[src/rtl/store_merge_if.sv]
// Store-merge bus bundle: CPU store request/status plus the word-wide memory port.
interface store_merge_if;
  logic        req;
  logic [2:0]  func3;
  logic [31:0] addr;
  logic [31:0] wdata;
  logic        busy;
  logic        done;
  logic        err;
  logic [31:0] mem_addr;
  logic        mem_re;
  logic [31:0] mem_rdata;
  logic        mem_we;
  logic [31:0] mem_wdata;

  modport slave (
    input  req, func3, addr, wdata, mem_rdata,
    output busy, done, err, mem_addr, mem_re, mem_we, mem_wdata
  );

  modport master (
    output req, func3, addr, wdata, mem_rdata,
    input  busy, done, err, mem_addr, mem_re, mem_we, mem_wdata
  );
endinterface

[src/rtl/store_merge.sv]
// Store merge unit: turns sb/sh/sw stores into word-wide memory writes.
// Sub-word stores do a read-modify-write; aligned sw writes directly.
module store_merge #(
  parameter int RD_LAT = 1
) (
  input  logic         clk,
  input  logic         rst,
  store_merge_if.slave bus
);

  typedef enum logic [1:0] {
    IDLE  = 2'd0,
    READ  = 2'd1,
    WAIT  = 2'd2,
    WRITE = 2'd3
  } state_t;

  localparam logic [1:0] LAST_CNT = 2'(RD_LAT - 1);

  state_t      state_q, state_d;
  logic [2:0]  func3_q, func3_d;
  logic [31:0] addr_q, addr_d;
  logic [31:0] wdata_q, wdata_d;
  logic [31:0] rdata_q, rdata_d;
  logic [1:0]  cnt_q, cnt_d;
  logic        err_q, err_d;

  logic        is_sb, is_sh, is_sw, legal;
  logic [31:0] merged;

  // Classify the incoming store straight from the request inputs.
  always_comb begin
    is_sb = (bus.func3 == 3'b000);
    is_sh = (bus.func3 == 3'b001);
    is_sw = (bus.func3 == 3'b010);
    legal = is_sb
          | (is_sh & ~bus.addr[0])
          | (is_sw & (bus.addr[1:0] == 2'b00));
  end

  // Next-state logic: accept in IDLE, read, wait out the memory latency, write.
  always_comb begin
    state_d = state_q;
    func3_d = func3_q;
    addr_d  = addr_q;
    wdata_d = wdata_q;
    rdata_d = rdata_q;
    cnt_d   = cnt_q;
    err_d   = 1'b0;
    case (state_q)
      IDLE: begin
        cnt_d = 2'd0;
        if (bus.req) begin
          if (legal) begin
            func3_d = bus.func3;
            addr_d  = bus.addr;
            wdata_d = bus.wdata;
            state_d = is_sw ? WRITE : READ;
          end else begin
            err_d = 1'b1;
          end
        end
      end
      READ: begin
        cnt_d   = 2'd0;
        state_d = WAIT;
      end
      WAIT: begin
        if (cnt_q == LAST_CNT) begin
          rdata_d = bus.mem_rdata;
          cnt_d   = 2'd0;
          state_d = WRITE;
        end else begin
          cnt_d = cnt_q + 2'd1;
        end
      end
      WRITE: begin
        state_d = IDLE;
      end
      default: begin
        state_d = IDLE;
      end
    endcase
  end

  // State and operand registers; reset clears everything at once.
  always_ff @(posedge clk or posedge rst) begin
    if (rst) begin
      state_q <= IDLE;
      func3_q <= 3'b000;
      addr_q  <= 32'h0;
      wdata_q <= 32'h0;
      rdata_q <= 32'h0;
      cnt_q   <= 2'd0;
      err_q   <= 1'b0;
    end else begin
      state_q <= state_d;
      func3_q <= func3_d;
      addr_q  <= addr_d;
      wdata_q <= wdata_d;
      rdata_q <= rdata_d;
      cnt_q   <= cnt_d;
      err_q   <= err_d;
    end
  end

  // Merge the latched store data into the captured memory word.
  always_comb begin
    merged = rdata_q;
    case (func3_q)
      3'b000: begin
        case (addr_q[1:0])
          2'd0: merged[7:0]   = wdata_q[7:0];
          2'd1: merged[15:8]  = wdata_q[7:0];
          2'd2: merged[23:16] = wdata_q[7:0];
          2'd3: merged[31:24] = wdata_q[7:0];
          default: merged = rdata_q;
        endcase
      end
      3'b001: begin
        if (addr_q[1]) merged[31:16] = wdata_q[15:0];
        else           merged[15:0]  = wdata_q[15:0];
      end
      3'b010: merged = wdata_q;
      default: merged = rdata_q;
    endcase
  end

  // Outputs decode registered state only, so reset clears them immediately.
  always_comb begin
    bus.busy      = (state_q != IDLE);
    bus.done      = (state_q == WRITE);
    bus.err       = err_q;
    bus.mem_re    = (state_q == READ);
    bus.mem_we    = (state_q == WRITE);
    bus.mem_wdata = (state_q == WRITE) ? merged : 32'h0;
    bus.mem_addr  = {addr_q[31:2], 2'b00};
  end

endmodule
[src/flat_wrapper.sv]
// flat-port wrapper written by rule: the top's interface ports become plain ports
module store_merge_flat 
#(
  parameter int RD_LAT = 1
)
  (clk, rst, bus_req, bus_func3, bus_addr, bus_wdata, bus_mem_rdata, bus_busy, bus_done, bus_err, bus_mem_addr, bus_mem_re, bus_mem_we, bus_mem_wdata);
  store_merge_if bus_i ();
  input  logic clk;
  input  logic rst;
  input wire logic [$bits(bus_i.req)-1:0] bus_req;
  input wire logic [$bits(bus_i.func3)-1:0] bus_func3;
  input wire logic [$bits(bus_i.addr)-1:0] bus_addr;
  input wire logic [$bits(bus_i.wdata)-1:0] bus_wdata;
  input wire logic [$bits(bus_i.mem_rdata)-1:0] bus_mem_rdata;
  output wire logic [$bits(bus_i.busy)-1:0] bus_busy;
  output wire logic [$bits(bus_i.done)-1:0] bus_done;
  output wire logic [$bits(bus_i.err)-1:0] bus_err;
  output wire logic [$bits(bus_i.mem_addr)-1:0] bus_mem_addr;
  output wire logic [$bits(bus_i.mem_re)-1:0] bus_mem_re;
  output wire logic [$bits(bus_i.mem_we)-1:0] bus_mem_we;
  output wire logic [$bits(bus_i.mem_wdata)-1:0] bus_mem_wdata;
  assign bus_i.req = bus_req;
  assign bus_i.func3 = bus_func3;
  assign bus_i.addr = bus_addr;
  assign bus_i.wdata = bus_wdata;
  assign bus_i.mem_rdata = bus_mem_rdata;
  assign bus_busy = bus_i.busy;
  assign bus_done = bus_i.done;
  assign bus_err = bus_i.err;
  assign bus_mem_addr = bus_i.mem_addr;
  assign bus_mem_re = bus_i.mem_re;
  assign bus_mem_we = bus_i.mem_we;
  assign bus_mem_wdata = bus_i.mem_wdata;
  store_merge #(.RD_LAT(RD_LAT)) u_core (.clk(clk), .rst(rst), .bus(bus_i));
endmodule
[config.mk]
export PLATFORM = ihp-sg13g2
export DESIGN_NAME = store_merge_flat
export DESIGN_NICKNAME = d
export VERILOG_FILES = /design/src/rtl/store_merge_if.sv /design/src/rtl/store_merge.sv /design/src/flat_wrapper.sv
export SDC_FILE = /design/constraint.sdc
export NUM_CORES = 1
export LEC_CHECK = 0
export BUFFER_PORTS_ARGS = -buffer_cell sg13g2_buf_4
export CAP_MARGIN = 20
export CELL_PAD_IN_SITES_DETAIL_PLACEMENT = 1
export CELL_PAD_IN_SITES_GLOBAL_PLACEMENT = 2
export CORE_ASPECT_RATIO = 1.2
export CORE_MARGIN = 30
export CORE_UTILIZATION = 38
export CTS_BUF_LIST = sg13g2_buf_16
export DETAILED_ROUTE_END_ITERATION = 7
export GPL_TIMING_DRIVEN = 1
export HOLD_SLACK_MARGIN = 0.06
export PLACE_DENSITY = 0.88
export SLEW_MARGIN = 20
export SYNTH_ARGS = -nofsm -noshare
export SYNTH_HDL_FRONTEND = slang
export SYNTH_SLANG_ARGS = --single-unit
export TNS_END_PERCENT = 5
[constraint.sdc]
create_clock -name clk -period 5.8 [get_ports clk]
set_clock_uncertainty 0.15 [all_clocks]
set_input_delay 0.87 -clock clk [delete_from_list [all_inputs] [get_ports clk]]
set_output_delay 0.87 -clock clk [all_outputs]
set_load 0.02 [all_outputs]
=== Word-level counts from Yosys, hierarchy flattened ===
Cells that the tools add are included.

* Logic and storage cells: 56
* Output and inout bits: 69
* Bits in registers: 104
* Bits of input ports: 102

* Mux-type cells: 18
* Add/sub/neg operators: 1
* Equality and inequality tests: 13
* Reduce and logical (&&, ||, !) cells: 12
* Bitwise gates (word level): 5

{| class="wikitable"
|+ Operators with widths
! operator !! number
|-
| 32-bit one-hot mux with 3 select lines || 1
|-
| 16-bit two-way mux || 2
|-
| 32-bit two-way mux || 1
|-
| 8-bit two-way mux || 4
|-
| 2-bit two-way mux || 5
|-
| 2-bit == test, second input constant || 4
|-
| 2-bit zero test || 4
|-
| 2-bit one-hot mux with 4 select lines || 1
|-
| 3-bit by 1-bit == test with 1-bit output, second input constant || 2
|-
| 3-bit by 2-bit == test with 1-bit output, second input constant || 2
|-
| 3-bit zero test || 2
|-
| 3-bit AND reduction || 2
|-
| 2-bit by 1-bit == test with 1-bit output, second input constant || 2
|-
| 2-bit by 1-bit inequality test with 1-bit output, second input constant || 2
|-
| 2-bit one-hot mux with 2 select lines || 1
|-
| 2-bit nonzero test || 2
|-
| 1-bit two-way mux || 3
|-
| 2-bit by 1-bit adder with 2-bit output, second input constant || 1
|-
| 1-bit AND || 2
|-
| 2-bit inequality test, second input constant || 1
|-
| 1-bit OR || 2
|-
| 2-bit AND reduction || 1
|-
| 2-bit OR reduction || 1
|-
| 1-bit NOT || 1
|}

=== Longest topological paths before layout ===
Gate-level depths: netlist of run 1.

* Depth in word-level cells: 7
* Depth in mapped cells: 8
* Depth with buffers taken out: 5

=== Worst setup path before layout of run 1 ===
No wires, ideal clock.

* Path kind: reg-to-output
* From: register u_core.func3_q[0]
* To: output port bus_mem_wdata[0]
* Path buffers: 4
* Data arrival time: 0.927 ns
* Data required time: 4.780 ns
* Cell stages (with the launch flop): 9
* Path slack: 3.853 ns
* Path through: dfrbpq_1 -> buf_8 -> nor2b_1 -> buf_4 -> o21ai_1 -> buf_4 -> and2_1 -> buf_4 -> o21ai_1

* Cells in the longest elaborated chain, start to end: 3
* Elaborated cells on any way between the ends: 5
* Classes of those cells: eq/ne: 2; mux: 2; reduce/logical: 1

{| class="wikitable"
|+ Ends and longest elaborated chain
! item !! RTL line !! source
|-
| start: declaration || store_merge.sv:21 || <nowiki>logic [2:0] func3_q, func3_d;</nowiki>
|-
| start signal: assignment || store_merge.sv:98 || <nowiki>func3_q <= func3_d;</nowiki>
|-
| 3-bit by 2-bit == test with 1-bit output, or another cell as far along || store_merge.sv:110 || <nowiki>case (func3_q)</nowiki>
|-
| 32-bit one-hot mux with 3 select lines * || store_merge.sv:110 ||
|-
| 32-bit two-way mux * || store_merge.sv:136 || <nowiki>bus.mem_wdata = (state_q == WRITE) ? merged : 32'h0;</nowiki>
|-
| end: declaration || flat_wrapper.sv:21 || <nowiki>output wire logic [$bits(bus_i.mem_wdata)-1:0] bus_mem_wdata;</nowiki>
|}

Mark *: on every way between the ends. The rest lies on a longest branch, timed or not.

=== Worst setup path after layout of run 1 ===
* From: register u_core.state_q[0]
* To: output port bus_mem_wdata[31]

* Cells in the longest elaborated chain, start to end: 2

{| class="wikitable"
|+ Ends and longest elaborated chain
! item !! RTL line !! source
|-
| start: declaration || store_merge.sv:20 || <nowiki>state_t state_q, state_d;</nowiki>
|-
| start signal: assignment || store_merge.sv:97 || <nowiki>state_q <= state_d;</nowiki>
|-
| 2-bit == test || store_merge.sv:136 ||
|-
| 32-bit two-way mux || store_merge.sv:136 ||
|}

No other way between the ends.

==> summary.txt, run 1 <==
Outcome
  • Outcome: complete, but fails checks
  • Violated checks: fanout limit

Timing
  • Worst hold margin: 0.1674 ns
  • Measured slew at the worst slew-check pin: 0.5611 ns
  • Minimum clock period: 2.611 ns
  • Max-fanout violation count: 1
  • Final setup fails: 0
  • Setup_tns: 0 ns
  • Worst relative slew slack: 77.62%
  • Tcrit/Tclk final: 45.02%
  • RSZ-0062 raised after global routing: false
  • Max frequency: 382.9 MHz
  • Final hold viol count: 0
  • Slew Limit Fails: 0

Die
  • TAP cells: 0
  • Chip Width: roughly 200 um
  • I/O Pins: 171
  • Die ar.: 0.04644 mm2
  • Starting Density: 39.06%
  • Die Height: 230.2 um
  • # rows: 44
  • Core ar.: 0.02347 mm2

Layout
  • Final nets: 713
  • Area growth syn-to-layout: 32.24%
  • Final Core Density: 51.65%
  • Fin cells: 617
  • N_diodes: 0
  • Fraction of layout cells with a size suffix above 1: 30.79%
  • Post-route cell area: 0.01212 mm2

Setup path
  • R2R setup slack: roughly 4.0 ns
  • Crit path kind: register to output pin
  • Worst setup EP type: output pin
  • Startpoint class of the critical path: register
  • Worst path required time: 4.78 ns
  • Critical Path AT: 1.59 ns
  • Crit Path Max Fanout: 8

Detailed routing
  • 1st-pass router iterations: 4
  • Wire per inst: 38.11 um
  • Final antenna-violating net count: 0
  • Vias per cell: 6.057
  • Initial drt markers: 136
  • Total routed wirelength: ~24000 um
  • # DRC: 0
  • Via Count: 3737

Synth
  • Top cell type by total area after synthesis: dfrbpq_1
  • Register area share after synthesis: 55.57%
  • Post-synth top cells: 104 x dfrbpq_1, 98 x mux2_1, 39 x buf_1
  • Synth Register Bits: 104
  • Count leader, synth: dfrbpq_1
  • Synthesis Warnings: 1
  • Xor/xnor share of the synthesized area: 0.1583%
  • Synth area leaders: dfrbpq_1 56%, mux2_1 19%, buf_1 3.1%
  • Post-synthesis simple-gate area fraction: 7.857%
  • Mean Syn Cell Area: between 20 and 25 um2
  • Post-synth top area share: 55.57%
  • Syn Inst Count: roughly 440
  • Synth Flop Type: dfrbpq_1
  • Mapped Area: 0.009168 mm2
  • Post-synthesis mux area share: between 10% and 20%
  • Synth unique cells: 27
  • Compound-Gate Fraction of Synth Area: 8.721%
  • Largest family of logic cells by synthesized area: multiplexers

Placement
  • Number of port buffers: between 150 and 200
  • HPWL Detailed: approximately 20000 um
  • Cell area after placement: roughly 0.011 mm2
  • GP Congestion: between 0.5 and 0.6
  • Dpl cells: 592

Clock network
  • H-tree depth: 4
  • CTS tree: done
  • Cts hold-fix bufs: 0
  • Num Clock Sinks: around 100
  • Worst-Skew Late Latency: 0.21 ns
  • Clock buffer count from CTS: 17
  • CTS root buf: buf_16
  • Post-cts resize count: 0
  • Worst-path clk slew: 0.03 ns
  • CTS Buffer Depth: 2
  • Setup repair bufs after CTS: 0

Global routing
  • Total track usage: 6.753%
  • Overflow left after global routing: 0
  • Global-route wire length before repair: 33960 um
  • Largest net degree at the start of global routing: 17
  • Initial antenna violation count: 0
  • Vias in the first global route: 4178

Pwr
  • VDD IR max: 0.002622 V
  • P per Cell Area: about 270 mW/mm2
  • LEAKAGE: 763.3 nW

Run
  • Max-cap violations: 0

Worst hold path
  • Min-delay worst type: register to register
-- cells by family after synthesis --
group	count (synthesis)
AO/OA/AOI/OAI	77
XOR/XNOR	1
buffers and inverters	88
flip-flops	104
multiplexers	98
other	1
AND/OR/NAND/NOR	75
-- worst max-delay path, stage by stage (launching register included) --
cell and delay, ns:
dfrbpq_1 0.23, nand2_1 0.21, inv_2 0.18, nand3_1 0.33, o21ai_1 0.19, a21o_1 0.11
buf_4 0.11
-- path summary, 6_finish.rpt --
| check | startpoint | endpoint | cells past startpoint |
|---|---|---|---|
| setup / recovery | u_core.state_q[0]$_DFFE_PP0P_ | bus_mem_wdata[31] | 6 |
| hold / removal | u_core.wdata_q[24]$_DFFE_PP0P_ | u_core.wdata_q[24]$_DFFE_PP0P_ | 1 |
| setup reg to reg | u_core.state_q[0]$_DFFE_PP0P_ | u_core.wdata_q[5]$_DFFE_PP0P_ | 5 |
| hold reg to reg | u_core.wdata_q[24]$_DFFE_PP0P_ | u_core.wdata_q[24]$_DFFE_PP0P_ | 1 |
| max in group asynchronous | rst | u_core.rdata_q[4]$_DFFE_PP0P_ | 6 |
| min in group asynchronous | rst | u_core.wdata_q[24]$_DFFE_PP0P_ | 2 |
-- routing by layer --
layer,wire length [um],share of wire [%],up-vias,track usage [%]
Metal5,0,0,-,0
Metal4,359,1.5,0,0
Metal1,-,-,1977,-
Metal2,12300,52,1712,16.41
Metal3,10850,46,48,11.22
-- through the flow --
| stage | power (mW) | setup WS, ns |
|---|---|---|
| 2_1_floorplan | 2.250 | 2.784 |
| 3_3_place_gp | 2.643 | 3.301 |
| 3_5_place_dp | 2.680 | 3.243 |
| 4_1_cts | 3.321 | 3.126 |
| 5_1_grt | 3.445 | 2.981 |
| 6_report | 3.289 | 3.189 |
-- flip-flops by register name, indices dropped and copies added (netlist names) --
signal	cells
u_core.addr_q	32
u_core.rdata_q	32
u_core.wdata_q	32
u_core.func3_q	3
u_core.cnt_q	2
u_core.state_q	2
u_core.bus.err	1
-- area by class of cell --
| class | count | area (um2) |
|---|---|---|
| clock buffer | 17 | 771.1 |
| clock inverter | 8 | 43.55 |
| fill | 1452 | 11350 |
| inverter | 22 | 121.6 |
| multi-input combinational | 251 | 3313 |
| sequential | 104 | 5095 |
| tie | 2 | 14.52 |
| timing repair buffer | 213 | 2765 |
-- where the power goes --
part           switching, mW  total (mW)  internal [mW]
Sequential             0.174        1.62           1.45
Combinational          0.494        1.03          0.536
Clock                  0.208       0.635          0.427
Total                  0.875        3.29           2.41
-- cells in the final DEF (no fill, tap or decap), types with 2 or more instances in the layout --
cell	n
tielo	2
buf_1	45
nand4_1	26
buf_4	168
nand2b_1	2
dfrbpq_1	104
nor2b_1	5
inv_1	29
a21oi_1	11
buf_16	17
a21oi_2	2
nand3b_1	2
and2_1	4
o21ai_1	31
nand3_1	9
a22oi_1	16
mux2_1	98
a21o_1	17
nor3_1	8
nor2_1	4
nor2_2	2
nand2_1	11
No activity file was read; power rests on OpenSTA's default activity.
==> run 2, diff against run 1 <==
- ABC_AREA: default -> 1
- CORE_UTILIZATION: 38 -> 34
- PLACE_DENSITY: 0.88 -> 0.82
- clock period: 5.8 -> 2.46 ns (I/O delays scaled with it)
==> run 2 against run 1 <==
Compared with the run above: the flow still finishes with violations (fanout limit); first-iteration DRC count rose by 67%; count of clock-buffer cells in the layout did not move; sequential cell count did not move; clock power rose by 140%; non-clock buffer count rose by 36; synthesized cell count rose by 49%; cell area rose by 10%; critical endpoint is now bus_mem_wdata[6]; highest routed layer unchanged.
==> summary.txt, run 2 <==
Outcome
  • Outcome: complete, but fails checks (unchanged)
  • Violated checks: fanout limit (unchanged)

Die
  • # rows: 50 (was 44)
  • I/O Pins: 171 (unchanged)
  • Die ar.: 0.05479 mm2 (was 0.04644 mm2)
  • Core ar.: 0.02994 mm2 (was 0.02347 mm2)
  • Die Height: 250.5 um (was 230.2 um)
  • Chip Width: 218.7 um (was 201.8 um)
  • TAP cells: 0 (unchanged)
  • Starting Density: 34.34% (was 39.06%)

Synth
  • Synth Flop Type: dfrbpq_1 (unchanged)
  • Post-synthesis simple-gate area fraction: 35.33% (was 7.857%)
  • Synth area leaders: dfrbpq_1 50%, nand2_1 15%, nand4_1 7.9% (was dfrbpq_1 56%, mux2_1 19%, buf_1 3.1%)
  • Post-synth top cells: 210 x nand2_1, 104 x dfrbpq_1, 75 x nand4_1 (was 104 x dfrbpq_1, 98 x mux2_1, 39 x buf_1)
  • Compound-Gate Fraction of Synth Area: 1.517% (was 8.721%)
  • Post-synthesis mux area share: 5.648% (was 19.40%)
  • Xor/xnor share of the synthesized area: 0% (was 0.1583%)
  • Synth unique cells: 27 (unchanged)
  • Synthesis Warnings: 1 (unchanged)
  • Top cell type by total area after synthesis: dfrbpq_1 (unchanged)
  • Mean Syn Cell Area: 15.53 um2 (was 20.65 um2)
  • Syn Inst Count: 662 (was 444)
  • Largest family of logic cells by synthesized area: simple AND/OR/NAND/NOR gates (was multiplexers)
  • Post-synth top area share: 49.56% (was 55.57%)
  • Mapped Area: 0.01028 mm2 (was 0.009168 mm2)
  • Count leader, synth: nand2_1 (was dfrbpq_1)
  • Register area share after synthesis: 49.56% (was 55.57%)
  • Synth Register Bits: 104 (unchanged)

Setup path
  • Startpoint class of the critical path: register (unchanged)
  • Crit Path Max Fanout: 8 (unchanged)
  • Crit path kind: register to output pin (unchanged)
  • FF-to-FF Start: u_core.state_q[0]$_DFFE_PP0P_ (unchanged)
  • Critical Path AT: 1.51 ns (was 1.59 ns)
  • RR Endpoint: u_core.addr_q[4]$_DFFE_PP0P_ (was u_core.wdata_q[5]$_DFFE_PP0P_)
  • R2R setup slack: 0.86 ns (was 3.99 ns)
  • Worst reg-to-reg path cell count: 8 (was 5)
  • Worst setup EP type: output pin (unchanged)
  • Worst path required time: 1.94 ns (was 4.78 ns)

Global routing
  • Total track usage: 6.987% (was 6.753%)
  • Largest net degree at the start of global routing: 17 (unchanged)
  • Overflow left after global routing: 0 (unchanged)
  • Vias in the first global route: 5595 (was 4178)
  • Initial antenna violation count: 0 (unchanged)
  • Global-route wire length before repair: 42360 um (was 33960 um)

Worst hold path
  • Hold Path Cell Cnt: 2 (was 1)
  • Hold Path End: u_core.wdata_q[24]$_DFFE_PP0P_ (unchanged)
  • Min-delay src: u_core.wdata_q[24]$_DFFE_PP0P_ (unchanged)
  • Min-delay worst type: register to register (unchanged)

Timing
  • Final setup fails: 0 (unchanged)
  • Worst relative slew slack: 77.48% (was 77.62%)
  • Final hold viol count: 0 (unchanged)
  • Max frequency: between 400 and 500 MHz
  • Max-fanout violation count: 1 (unchanged)
  • RSZ-0062 raised after global routing: false (unchanged)
  • Measured slew at the worst slew-check pin: 0.5646 ns (was 0.5611 ns)
  • Slew Limit Fails: 0 (unchanged)
  • Minimum clock period: 2.030 ns
  • Tcrit/Tclk final: 82.54%
  • Setup_tns: 0 ns (unchanged)

Clock network
  • Post-cts resize count: 0 (unchanged)
  • Num Clock Sinks: 104 (unchanged)
  • CTS root buf: buf_16 (unchanged)
  • Cts hold-fix bufs: 0 (unchanged)
  • CTS Buffer Depth: 2 (unchanged)
  • CTS tree: done (unchanged)
  • Setup repair bufs after CTS: 0 (unchanged)
  • Worst-Skew Late Latency: 0.22 ns (was 0.21 ns)
  • Clock buffer count from CTS: 17 (unchanged)
  • H-tree depth: 4 (unchanged)
  • Worst-path clk slew: 0.03 ns (about the same)

Layout
  • Biggest regs: u_core.addr_q x32, u_core.rdata_q x32, u_core.wdata_q x32 (unchanged)
  • Most frequent cells in the layout: 210 x nand2_1, 169 x buf_4, 104 x dfrbpq_1 (was 168 x buf_4, 104 x dfrbpq_1, 98 x mux2_1)
  • N_diodes: 0 (unchanged)
  • Commonest non-fill, non-tap cell in the layout: nand2_1 (was buf_4)
  • Final Core Density: 44.75% (was 51.65%)
  • Final nets: 954 (was 713)
  • Area growth syn-to-layout: 30.30% (was 32.24%)
  • Fraction of layout cells with a size suffix above 1: 28.90% (was 30.79%)

Detailed routing
  • Wire per inst: 33.49 um (was 38.11 um)
  • Uppermost layer routed: Metal4 (unchanged)
  • Vias per cell: 6.014 (was 6.057)
  • # DRC: 0 (unchanged)
  • Initial drt markers: 227 (was 136)
  • Final antenna-violating net count: 0 (unchanged)
  • Metal4 wire len: 613 um (was 359 um)
  • Via Count: 5160 (was 3737)
  • 1st-pass router iterations: 4 (unchanged)
  • Total routed wirelength: 28730 um (was 23510 um)
  • Metal3 Wirelength: 13680 um (was 10850 um)
  • Metal2 wire length: 14440 um (was 12300 um)

Pwr
  • P per Cell Area: 605.4 mW/mm2 (was 271.3 mW/mm2)
  • VDD IR max: 0.04024 V (was 0.002622 V)
  • LEAKAGE: 1056 nW (was 763.3 nW)

Placement
  • GP Congestion: 0.5624 (was 0.5896)
  • Number of port buffers: 168 (unchanged)
  • HPWL Detailed: 24360 um (was 19910 um)

Run
  • Max-cap violations: 0 (unchanged)
-- run 2: changes by cell type after synthesis, moves of 16 or more --
cell and delta:
nand2_1 +199, mux2_1 -66, nand4_1 +49, nor2_1 +42
o21ai_1 -28, nor2b_2 +25, nor2_2 +19, a21o_1 -16
nor3_1 +16
-- run 2: cell families (layout without fill, tap and decap cells) --
| group | count (synthesis) | in the layout |
|---|---|---|
| other cells | 1 | 2 |
| buf+inv | 89 | 284 |
| mux | 32 | 32 |
| simple gates | 420 | 420 |
| flops | 104 | 104 |
| compound gates | 16 | 16 |
-- run 2: worst max-delay path, cell delays in order (launching register included) --
cell      delay (ns)
dfrbpq_1        0.22
buf_2           0.14
nand3_1         0.09
nand2_2         0.10
buf_1           0.16
nor2_2          0.19
nor2_1          0.07
nor3_1          0.15
buf_4           0.16
-- run 2: layout make-up --
type	instances	area (um2)
fill	2085	16540
sequential	104	5095
multi-input combinational	468	4369
timing repair buffer	249	3046
clock buffer	17	771.1
inverter	10	56.25
clock inverter	8	43.55
tie	2	14.52
-- run 2: report_power, final --
part	internal, mW	switching (mW)
logic	1.30	1.51
registers	3.39	0.388
clock network	1.01	0.513
-- run 2: stage by stage --
step                setup slack (ns)  cells  hold WS, ns  area [um2]  power [mW]
CTS                           0.4098    858       0.1415       13400       8.199
global placement              0.6439    833       0.1288       12580       6.555
global route                  0.2836    858       0.1329       13400       8.572
detailed placement            0.5628    833       0.1337       12580       6.649
floorplan                     0.8232    663       0.1125       10290       5.623
finish                        0.4295    858       0.1381       13400       8.109
-- run 2: worst max-delay path by stage --
stage | slack, ns | startpoint | to | cells past startpoint
2_1_floorplan | 0.82 | rst | u_core.addr_q[0]$_DFFE_PP0P_ | 1
3_3_place_gp | 0.64 | bus_func3[0] | u_core.wdata_q[0]$_DFFE_PP0P_ | 9
3_5_place_dp | 0.56 | bus_func3[0] | u_core.wdata_q[2]$_DFFE_PP0P_ | 9
4_1_cts | 0.41 | u_core.func3_q[1]$_DFFE_PP0P_ | bus_mem_wdata[6] | 7
5_1_grt | 0.28 | u_core.addr_q[1]$_DFFE_PP0P_ | bus_mem_wdata[6] | 8
6_report | 0.43 | u_core.addr_q[1]$_DFFE_PP0P_ | bus_mem_wdata[6] | 8
-- run 2: layer usage --
metal / up-vias / GRT usage (%)
Metal2: 2457 / 16.56
Metal5: - / 0
Metal3: 68 / 11.82
Metal1: 2635 / -
Metal4: 0 / 0.07237
==> run 3, diff against run 2 <==
- CORE_UTILIZATION: 34 -> 30
- PLACE_DENSITY: 0.82 -> 0.77
- clock period: 2.46 -> 1.7 ns (I/O delays scaled with it)
==> run 3 against run 2 <==
Compared with the run above: the flow still finishes with violations (fanout limit); setup slack got worse by 0.35 ns; routed wire length is 6.4% higher; sequential power increased by 45%; core utilization is 1.3 points lower; register-to-register slack lost 0.66 ns; worst hold slack worse by 0.059 ns; critical path depth shrank 1; cell count up 8.9%; sequential cell count stayed put; count of clock-buffer cells in the layout is the same; largest power group unchanged; highest routed layer unchanged.
==> summary.txt, run 3 (synthesis gave the netlist of run 2 again) <==
Layout
  • Fin cells: 934 (was 858)
  • Fraction of layout cells with a size suffix above 1: 30.09% (was 28.90%)
  • Biggest regs: u_core.addr_q x32, u_core.rdata_q x32, u_core.wdata_q x32 (unchanged)
  • FILL cells: 2300 (was 2085)
  • Most frequent cells in the layout: 208 x nand2_1, 170 x buf_4, 100 x dfrbpq_1 (was 210 x nand2_1, 169 x buf_4, 104 x dfrbpq_1)
  • Area growth syn-to-layout: 42.59% (was 30.30%)
  • Commonest non-fill, non-tap cell in the layout: nand2_1 (unchanged)
  • Final nets: 1030 (was 954)
  • N_diodes: 0 (unchanged)

Clock network
  • Clock buffer count from CTS: 17 (unchanged)
  • CTS tree: done (unchanged)
  • Worst-path clk slew: 0.03 ns (about the same)
  • H-tree depth: 4 (unchanged)
  • CTS root buf: buf_16 (unchanged)
  • CTS Buffer Depth: 2 (unchanged)
  • Worst-Skew Late Latency: 0.22 ns (about the same)
  • Num Clock Sinks: 104 (unchanged)

Die
  • # rows: 53 (was 50)
  • Chip Width: 229.0 um (was 218.7 um)
  • I/O Pins: 171 (unchanged)
  • Die Height: 262.8 um (was 250.5 um)
  • TAP cells: 0 (unchanged)
  • Starting Density: 30.46% (was 34.34%)
  • Die ar.: 0.06017 mm2 (was 0.05479 mm2)
  • Core ar.: 0.03375 mm2 (was 0.02994 mm2)

Timing
  • Worst relative slew slack: 89.48% (was 77.48%)
  • Minimum clock period: 1.617 ns
  • Setup_tns: 0 ns (unchanged)
  • Max frequency: 618.6 MHz
  • RSZ-0062 raised after global routing: true (was false)
  • Slew Limit Fails: 0 (unchanged)
  • Final setup fails: 0 (unchanged)
  • Max-fanout violation count: 1 (unchanged)
  • Measured slew at the worst slew-check pin: 0.2638 ns (was 0.5646 ns)
  • Tcrit/Tclk final: 95.09%
  • Final hold viol count: 0 (unchanged)

Outcome
  • Violated checks: fanout limit (unchanged)
  • Outcome: complete, but fails checks (unchanged)

Setup path
  • Worst setup EP type: output pin (unchanged)
  • Crit path kind: register to output pin (unchanged)
  • Crit Path Max Fanout: 8 (unchanged)
  • Critical Path Max Stage Delay: 0.21 ns (was 0.22 ns)
  • Startpoint class of the critical path: register (unchanged)
  • CP Cell Sequence: nor2_2 > nand2_2 > buf_2 > nor3_1 > nor2_1 > a21oi_1 > buf_4 (was buf_2 > nand3_1 > nand2_2 > buf_1 > nor2_2 > nor2_1 > nor3_1 > buf_4)
  • Slowest cell on the critical path: dfrbpq_2 (was dfrbpq_1)
  • Worst path required time: 1.29 ns (was 1.94 ns)
  • Critical Path AT: 1.21 ns (was 1.51 ns)

Global routing
  • Total track usage: 6.824% (was 6.987%)
  • Largest net degree at the start of global routing: 17 (unchanged)
  • Overflow left after global routing: 0 (unchanged)
  • Global-route wire length before repair: 45410 um (was 42360 um)
  • Vias in the first global route: 5938 (was 5595)
  • Initial antenna violation count: 0 (unchanged)

Worst hold path
  • Min-delay worst type: primary input to register (was register to register)

Placement
  • GP Congestion: 0.5787 (was 0.5624)
  • Number of port buffers: 168 (unchanged)
  • Dpl cells: 839 (was 833)
  • HPWL Detailed: 25020 um (was 24360 um)

Pwr
  • Clock power frac: 18.2% (was 18.8%)
  • Combinational share of power: 36.5% (was 34.6%)
  • Pwr Total: 12.12 mW (was 8.109 mW)
  • Sw power: 3.629 mW (was 2.407 mW)
  • P per Cell Area: 826.9 mW/mm2 (was 605.4 mW/mm2)
  • Seq pwr share: 45.3% (was 46.6%)
  • LEAKAGE: 1235 nW (was 1056 nW)
  • VDD IR max: 0.02429 V (was 0.04024 V)
  • Int Power: 8.491 mW (was 5.702 mW)
  • Sw frac: 29.94% (was 29.68%)

Detailed routing
  • # DRC: 0 (unchanged)
  • 1st-pass router iterations: 6 (was 4)
  • Final antenna-violating net count: 0 (unchanged)
  • Vias per cell: 5.713 (was 6.014)
  • Wire per inst: 32.73 um (was 33.49 um)
  • Total routed wirelength: 30570 um (was 28730 um)
  • Initial drt markers: 199 (was 227)
  • Via Count: 5336 (was 5160)

Run
  • Max-cap violations: 0 (unchanged)
run 3: cell types whose count changed in the layout (fill, tap and decap cells not counted), moves of 2 or more:
cell	previous run	this run
nor3_1	24	16
nand2_2	6	8
dfrbpq_1	104	100
nor3_2	1	9
dlygate4sd3_1	0	62
inv_1	17	14
buf_8	0	2
inv_2	1	4
dfrbpq_2	0	4
buf_2	7	18
nand2_1	210	208
run 3: layout make-up:
| cell class | count | area, um2 | area share (%) |
|---|---|---|---|
| multi-input combinational | 468 | 4445 | 30.33 |
| timing repair buffer | 325 | 4220 | 28.79 |
| inverter | 10 | 61.69 | 0.4208 |
| clock inverter | 8 | 43.55 | 0.2971 |
| sequential | 104 | 5102 | 34.81 |
| clock buffer | 17 | 771.1 | 5.261 |
| tie | 2 | 14.52 | 0.09902 |
run 3: per-layer routing:
layer	routed length, um	GRT usage (%)	up-vias
Metal1	-	-	2788
Metal2	16280	16.55	2499
Metal3	13860	11.03	49
Metal4	429	0.2751	0
Metal5	0	0	-
run 3: power groups by stage:
| stage | Combinational [mW] | Clock (mW) | Sequential (mW) |
|---|---|---|---|
| floorplan | 2.89 | 0 | 5.25 |
| detailed placement | 4.13 | 0 | 5.51 |
| global placement | 4.03 | 0 | 5.48 |
| finish | 4.42 | 2.21 | 5.49 |
| global route | 4.89 | 2.33 | 5.60 |
| CTS | 4.31 | 2.24 | 5.50 |
run 3: worst paths after layout:
check | startpoint | to | slack, ns | cells past startpoint
setup / recovery | u_core.func3_q[0]$_DFFE_PP0P_ | bus_mem_wdata[27] | 0.08 | 7
hold / removal | bus_wdata[14] | u_core.wdata_q[14]$_DFFE_PP0P_ | 0.08 | 3
setup reg to reg | u_core.state_q[0]$_DFFE_PP0P_ | u_core.addr_q[2]$_DFFE_PP0P_ | 0.20 | 8
hold reg to reg | u_core.wdata_q[31]$_DFFE_PP0P_ | u_core.wdata_q[31]$_DFFE_PP0P_ | 0.14 | 2
max in group asynchronous | rst | u_core.addr_q[2]$_DFFE_PP0P_ | 0.73 | 4
min in group asynchronous | rst | u_core.wdata_q[20]$_DFFE_PP0P_ | 0.15 | 2
run 3: stage by stage:
| step | area (um2) | util, % | hold WS, ns | setup WS, ns |
|---|---|---|---|---|
| after floorplan | 10290 | - | 0.1125 | 0.1772 |
| after global placement | 12620 | 37.38 | 0.1294 | 0.1430 |
| after detailed placement | 12620 | 37.38 | 0.1335 | 0.03663 |
| after CTS | 14420 | 42.73 | 0.06113 | -0.02405 |
| after global routing | 14660 | 43.43 | 0.06128 | -0.04376 |
| final | 14660 | 43.43 | 0.07870 | 0.08343 |
run 3: repair_timing:
| item | 4_1_cts | 5_1_grt |
|---|---|---|
| resized for setup | 11 | 23 |
| endpoints found under the hold margin | 57 | 5 |
| setup buffers | 1 | 7 |
| gates cloned | 0 | 0 |
| endpoints found under the setup margin | 32 | 69 |
| hold buffers | 57 | 5 |
| pin swaps | 1 | 8 |
run 3: worst max-delay path: cells and delay by family, from the launching register on:
kind                   cells  cell delay (ns)
AOI/OAI and AO/OA          1             0.11
and+or+nand+nor            4             0.39
buffers and inverters      2             0.28
DFF                        1             0.21
